--- src/rtl/imem_loader_pkg.sv ---
// imem_loader_pkg: shared FSM state type and stream-format constants for the boot loader.
package imem_loader_pkg;
   typedef enum logic [2:0] {S_IDLE, S_LEN0, S_LEN1, S_DATA, S_CSUM, S_DONE, S_ERR} state_t;
   localparam int LEN_BYTES      = 2;
   localparam int BYTES_PER_WORD = 4;
endpackage

--- src/rtl/imem_loader_byte_packer.sv ---
// byte_packer: assembles 4 accepted bytes little-endian into a word.
// Ports: i_clk/i_rst clock and sync reset, i_clr restarts the word, i_en accepts i_byte;
// o_word is the assembled word, valid (combinationally) with o_word_valid on the 4th byte.
module byte_packer
   import imem_loader_pkg::*;
(
   input  logic        i_clk,
   input  logic        i_rst,
   input  logic        i_clr,
   input  logic        i_en,
   input  logic [7:0]  i_byte,
   output logic [31:0] o_word,
   output logic        o_word_valid
);
   logic [1:0]  r_cnt;
   logic [23:0] r_sr;
   // the 4th byte completes the word without waiting for a shift
   assign o_word       = {i_byte, r_sr};
   assign o_word_valid = i_en && (r_cnt == 2'(BYTES_PER_WORD - 1));
   always_ff @(posedge i_clk) begin
      if (i_rst || i_clr) begin
         r_cnt <= '0;
         r_sr  <= '0;
      end else if (i_en) begin
         r_cnt <= r_cnt + 2'd1;
         r_sr  <= {i_byte, r_sr[23:8]};
      end
   end
endmodule

--- src/rtl/imem_loader.sv ---
// imem_loader: loads a length-prefixed, XOR-checksummed byte stream into instruction memory.
// Ports: i_start begins a load; i_byte_valid/i_byte_data/o_byte_ready byte handshake;
// o_we/o_waddr/o_wdata memory write port; o_busy/o_done/o_err status; o_cpu_rst_hold core reset.
module imem_loader
   import imem_loader_pkg::*;
#(
   parameter int DEPTH  = 256,
   parameter int ADDR_W = 8
) (
   input  logic              i_clk,
   input  logic              i_rst,
   input  logic              i_start,
   input  logic              i_byte_valid,
   input  logic [7:0]        i_byte_data,
   output logic              o_byte_ready,
   output logic              o_we,
   output logic [ADDR_W-1:0] o_waddr,
   output logic [31:0]       o_wdata,
   output logic              o_busy,
   output logic              o_done,
   output logic              o_err,
   output logic              o_cpu_rst_hold
);
   state_t            r_state;
   logic              r_ready, r_we, r_busy, r_done, r_err, r_hold;
   logic [ADDR_W-1:0] r_waddr;
   logic [31:0]       r_wdata;
   logic [ADDR_W:0]   r_wcnt;
   logic [15:0]       r_len;
   logic [7:0]        r_csum;
   logic              w_acc, w_restart, w_word_valid;
   logic [15:0]       w_len;
   logic [31:0]       w_word;
   assign w_acc     = i_byte_valid && r_ready;
   assign w_restart = i_start && (r_state == S_IDLE || r_state == S_DONE || r_state == S_ERR);
   assign w_len     = {i_byte_data, r_len[7:0]};
   byte_packer u_packer (
      .i_clk       (i_clk),
      .i_rst       (i_rst),
      .i_clr       (w_restart),
      .i_en        (w_acc && r_state == S_DATA),
      .i_byte      (i_byte_data),
      .o_word      (w_word),
      .o_word_valid(w_word_valid)
   );
   always_ff @(posedge i_clk) begin
      if (i_rst) begin
         r_state <= S_IDLE;
         r_ready <= 1'b0;
         r_we    <= 1'b0;
         r_waddr <= '0;
         r_wdata <= '0;
         r_busy  <= 1'b0;
         r_done  <= 1'b0;
         r_err   <= 1'b0;
         r_hold  <= 1'b1;
         r_wcnt  <= '0;
         r_len   <= '0;
         r_csum  <= '0;
      end else begin
         r_we <= 1'b0;
         case (r_state)
            S_IDLE, S_DONE, S_ERR: if (w_restart) begin
               r_state <= S_LEN0;
               r_ready <= 1'b1;
               r_busy  <= 1'b1;
               r_done  <= 1'b0;
               r_err   <= 1'b0;
               r_hold  <= 1'b1;
               r_wcnt  <= '0;
               r_csum  <= '0;
            end
            S_LEN0: if (w_acc) begin
               r_len[7:0] <= i_byte_data;
               r_state    <= S_LEN1;
            end
            S_LEN1: if (w_acc) begin
               r_len[15:8] <= i_byte_data;
               if (w_len > 16'(DEPTH)) begin
                  r_state <= S_ERR;
                  r_ready <= 1'b0;
                  r_busy  <= 1'b0;
                  r_err   <= 1'b1;
               end else
                  r_state <= (w_len == '0) ? S_CSUM : S_DATA;
            end
            S_DATA: if (w_acc) begin
               r_csum <= r_csum ^ i_byte_data;
               if (w_word_valid) begin
                  r_we    <= 1'b1;
                  r_wdata <= w_word;
                  r_waddr <= r_wcnt[ADDR_W-1:0];
                  r_wcnt  <= r_wcnt + (ADDR_W+1)'(1);
                  // counter is one wider than waddr so N = DEPTH still terminates
                  if (16'(r_wcnt) + 16'd1 == r_len) r_state <= S_CSUM;
               end
            end
            S_CSUM: if (w_acc) begin
               r_ready <= 1'b0;
               r_busy  <= 1'b0;
               if (i_byte_data == r_csum) begin
                  r_state <= S_DONE;
                  r_done  <= 1'b1;
                  r_hold  <= 1'b0;
               end else begin
                  r_state <= S_ERR;
                  r_err   <= 1'b1;
               end
            end
            default: r_state <= S_IDLE;
         endcase
      end
   end
   assign o_byte_ready   = r_ready;
   assign o_we           = r_we;
   assign o_waddr        = r_waddr;
   assign o_wdata        = r_wdata;
   assign o_busy         = r_busy;
   assign o_done         = r_done;
   assign o_err          = r_err;
   assign o_cpu_rst_hold = r_hold;
endmodule

--- config.mk ---
export PLATFORM = ihp-sg13g2
export DESIGN_NAME = imem_loader
export DESIGN_NICKNAME = d
export VERILOG_FILES = /design/src/rtl/imem_loader_pkg.sv /design/src/rtl/imem_loader_byte_packer.sv /design/src/rtl/imem_loader.sv
export SDC_FILE = /design/constraint.sdc
export NUM_CORES = 1
export LEC_CHECK = 0
export BUFFER_PORTS_ARGS = -buffer_cell sg13g2_buf_4
export CORE_ASPECT_RATIO = 1.25
export CORE_MARGIN = 25
export CORE_UTILIZATION = 60
export CTS_BUF_LIST = sg13g2_buf_4 sg13g2_buf_8
export DETAILED_ROUTE_END_ITERATION = 7
export GPL_ROUTABILITY_DRIVEN = 0
export PLACE_DENSITY = 0.83
export SLEW_MARGIN = 20
export SYNTH_ARGS = -nofsm -noshare
export SYNTH_HDL_FRONTEND = slang
export SYNTH_SLANG_ARGS = --single-unit
--- constraint.sdc ---
create_clock -name i_clk -period 4.5 [get_ports i_clk]
set_clock_uncertainty 0.2 [all_clocks]
set_input_delay 0.675 -clock i_clk [delete_from_list [all_inputs] [get_ports i_clk]]
set_output_delay 0.675 -clock i_clk [all_outputs]
set_load 0.005 [all_outputs]
==> summary.md <==
| Metric | Value |
|---|---|
| RSZ-0062 raised after global routing | false |
| Synth unique cells | 36 |
| Initial antenna violation count | 0 |
| Remaining Overflow, GRT | 0 |
| Cell Area, Synth | 9850 um2 |
| Clock root cell | buf_8 |
| Most frequent cells in the layout | 163 x nand2_1, 116 x a21oi_1, 107 x dfrbpq_1, 107 x tiehi, 57 x buf_4 |
| Post-synth top flop | dfrbpq_1 |
| Iter 0 DRT Violations | 200 |
| Drt first pass iters | 4 |
| Die Y | 193 um |
| Worst Path Arrival | 1.93 ns |
| Cts bufs inserted | 17 |
| Full die area | 31800 um2 |
| H-tree levels | 4 |
| Multi-input gate area | 3960 um2 |
| Slew HR | 0.837 |
| Power per Cell Area | 182 nW/um2 |
| Routed Antenna Nets | 0 |
| Vias in the first global route | 4429 |
| Most used cell, CP | buf_1 |
| Clock Latency Late Sink | 0.23 ns |
| Hold Buf Count CTS | 0 |
| CP Max Fanout | 8 |
| CTS Buffer Depth | 2 |
| IO buf count | 57 |
| Hold crit path type | flip-flop to flip-flop |
| Buf/Inv on CP | 4 |
| Tcrit/Tclk final | 0.451 |
| CTS clk-pin slew, worst paths | 0.03 ns |
| Vias | 4505 |
| Status | finished, violations left |
| Routed len/inst | 22.3 um |
| Global Route Usage Sum | 0.0786 |
| Peak Freq | 493 MHz |
| Setup Buffers After CTS | 0 |
| Yosys warns | 1 |
| Largest net degree at the start of global routing | 17 |
| Setup-failing EPs final | 0 |
| Final Net Count | 803 |
| Post-route setup TNS | 0 ns |
| Sequential share of the synthesized area | 0.532 |
| Register bit count reported by yosys | 107 |
| Final WL | 17700 um |
| R2R Setup Slk | 2.51 ns |
| Register area | 5240 um2 |
| Crit path time final | 2.03 ns |
| Top Ports | 58 |
| Fin. Hold Viols | 0 |
| CP endpoint kind | flip-flop |
| Commonest non-fill, non-tap cell in the layout | nand2_1 |
| Post-Synthesis Cells | 621 |
| Fin. max-slew vios | 0 |
| Mean Syn Cell Area | 15.9 um2 |
| Max-fanout violation count | 1 |
| Worst Max-Slew Pin Slew | 0.409 ns |
| Final hold slack | 0.0981 ns |
| Max cap viols | 0 |
| DRC Markers | 0 |
| Die width | 165 um |
| TritonCTS clock tree | done |
| Vias/cell | 5.67 |
| CTS resizes | 0 |
| Slowest cell on crit path | nor3_2 |
| Cell Chain, Critical Path | buf_4 -> nand2_2 -> nor3_2 -> buf_1 -> buf_1 -> buf_1 -> nand2_1 -> a21oi_1 |
| Kind of critical path | input pin to flip-flop |
| Peak VDD IR | 0.00243 V |
| Post-DP HPWL | 14000 um |
| Leakage power | 0.324 uW |
| Data required, critical path | 4.40 ns |
| Failing checks | fanout limit |
| Filler Cell Count | 735 |
| Critical Path Start Type | input pin |
| Number of diodes | 0 |
| Share of cells above drive strength 1 | 0.103 |
| Top delay family on crit path | buffers and inverters |
| Rows | 37 |
| Area growth syn-to-layout | 18.3% |
| Area of the core | 15900 um2 |
| Clk sinks | 107 |
| Global-route wire length before repair | 28500 um |
| Tapcells | 0 |
| Largest stage delay, worst path | 0.32 ns |
| Initial core utilization | 0.619 |
area by class of cell:
class	instances	share of cell area
clock buffers	17	0.0344
clock inverters	5	0.00234
inverters	12	0.00561
multi-input cells	442	0.340
flip-flops and latches	107	0.450
tie cells	107	0.0667
repair buffers	104	0.100
metal layers:
metal   GRT usage  up-vias  routed length, um
Metal5          0        -                  0
Metal4          0        0                787
Metal3      0.115      120               7420
Metal2      0.210     2014               9470
Metal1          -     2371                  -
registers in the layout, summed over array words and instances, names as in the netlist:
name            cells
r_state             3
o_we                1
r_csum              8
u_packer.r_sr      24
r_wcnt              9
o_waddr             8
r_len              16
o_done              1
o_err               1
o_wdata            32
o_cpu_rst_hold      1
o_busy              1
u_packer.r_cnt      2
tightest hold or removal path, cell delays in order, from the launching register on:
cell and delay, ns:
dfrbpq_1 0.18, nand2_1 0.03, a21oi_1 0.05
where the power goes:
group          switching, uW  total, uW  internal, uW
clock network            222        501           279
registers               22.2       1350          1330
logic                    165        271           106
final timing paths:
kind | start | to | cells after the start
hold reg to reg | o_wdata[4] | o_wdata[4] | 2
setup reg to reg | r_state[2] | u_packer.r_sr[14] | 7
setup / recovery | i_byte_valid | o_wdata[13] | 8
hold / removal | o_wdata[4] | o_wdata[4] | 2
synthesized netlist by cell type (3+ instances only):
| cell type | instances | area [um2] |
|---|---|---|
| and4_1 | 3 | 43.5 |
| buf_2 | 15 | 136 |
| nand3b_1 | 4 | 50.8 |
| nor4_1 | 7 | 76.2 |
| mux2_1 | 6 | 109 |
| nand2_1 | 163 | 1180 |
| inv_1 | 12 | 65.3 |
| nand3_1 | 5 | 45.4 |
| buf_8 | 6 | 142 |
| nand4_1 | 6 | 65.3 |
| nor2b_1 | 10 | 90.7 |
| xor2_1 | 11 | 160 |
| o21ai_1 | 24 | 218 |
| dfrbpq_1 | 107 | 5240 |
| nor2_1 | 25 | 181 |
| a21oi_1 | 116 | 1050 |
| xnor2_1 | 7 | 102 |
| and2_1 | 6 | 54.4 |
| buf_1 | 36 | 261 |
| nor3_1 | 7 | 63.5 |
| nand2b_1 | 12 | 109 |
| or2_1 | 12 | 109 |
| a221oi_1 | 3 | 43.5 |
cell families (layout without fill, tap and decap cells):
| logic type | count (synthesis) | count (layout) | share of synthesized area |
|---|---|---|---|
| and+or+nand+nor | 272 | 272 | 0.228 |
| xor gates and xnor gates | 18 | 18 | 0.0265 |
| other | 1 | 107 | 0.000737 |
| AOI/OAI and AO/OA | 146 | 146 | 0.137 |
| buffers and inverters | 71 | 138 | 0.0643 |
| muxes | 6 | 6 | 0.0111 |
| DFF | 107 | 107 | 0.532 |
metrics by stage:
stage | utilization | setup slack, ns | area, um2 | total power, uW | cells
finish | 0.732 | 2.47 | 11600 | 2120 | 794
detailed placement | 0.705 | 2.27 | 11200 | 1630 | 772
global route | 0.732 | 2.36 | 11600 | 2200 | 794
CTS | 0.732 | 2.51 | 11600 | 2130 | 794
global placement | 0.705 | 2.39 | 11200 | 1620 | 772
floorplan | - | 2.69 | 10600 | 1570 | 727
(Power assumes the default switching activity.)
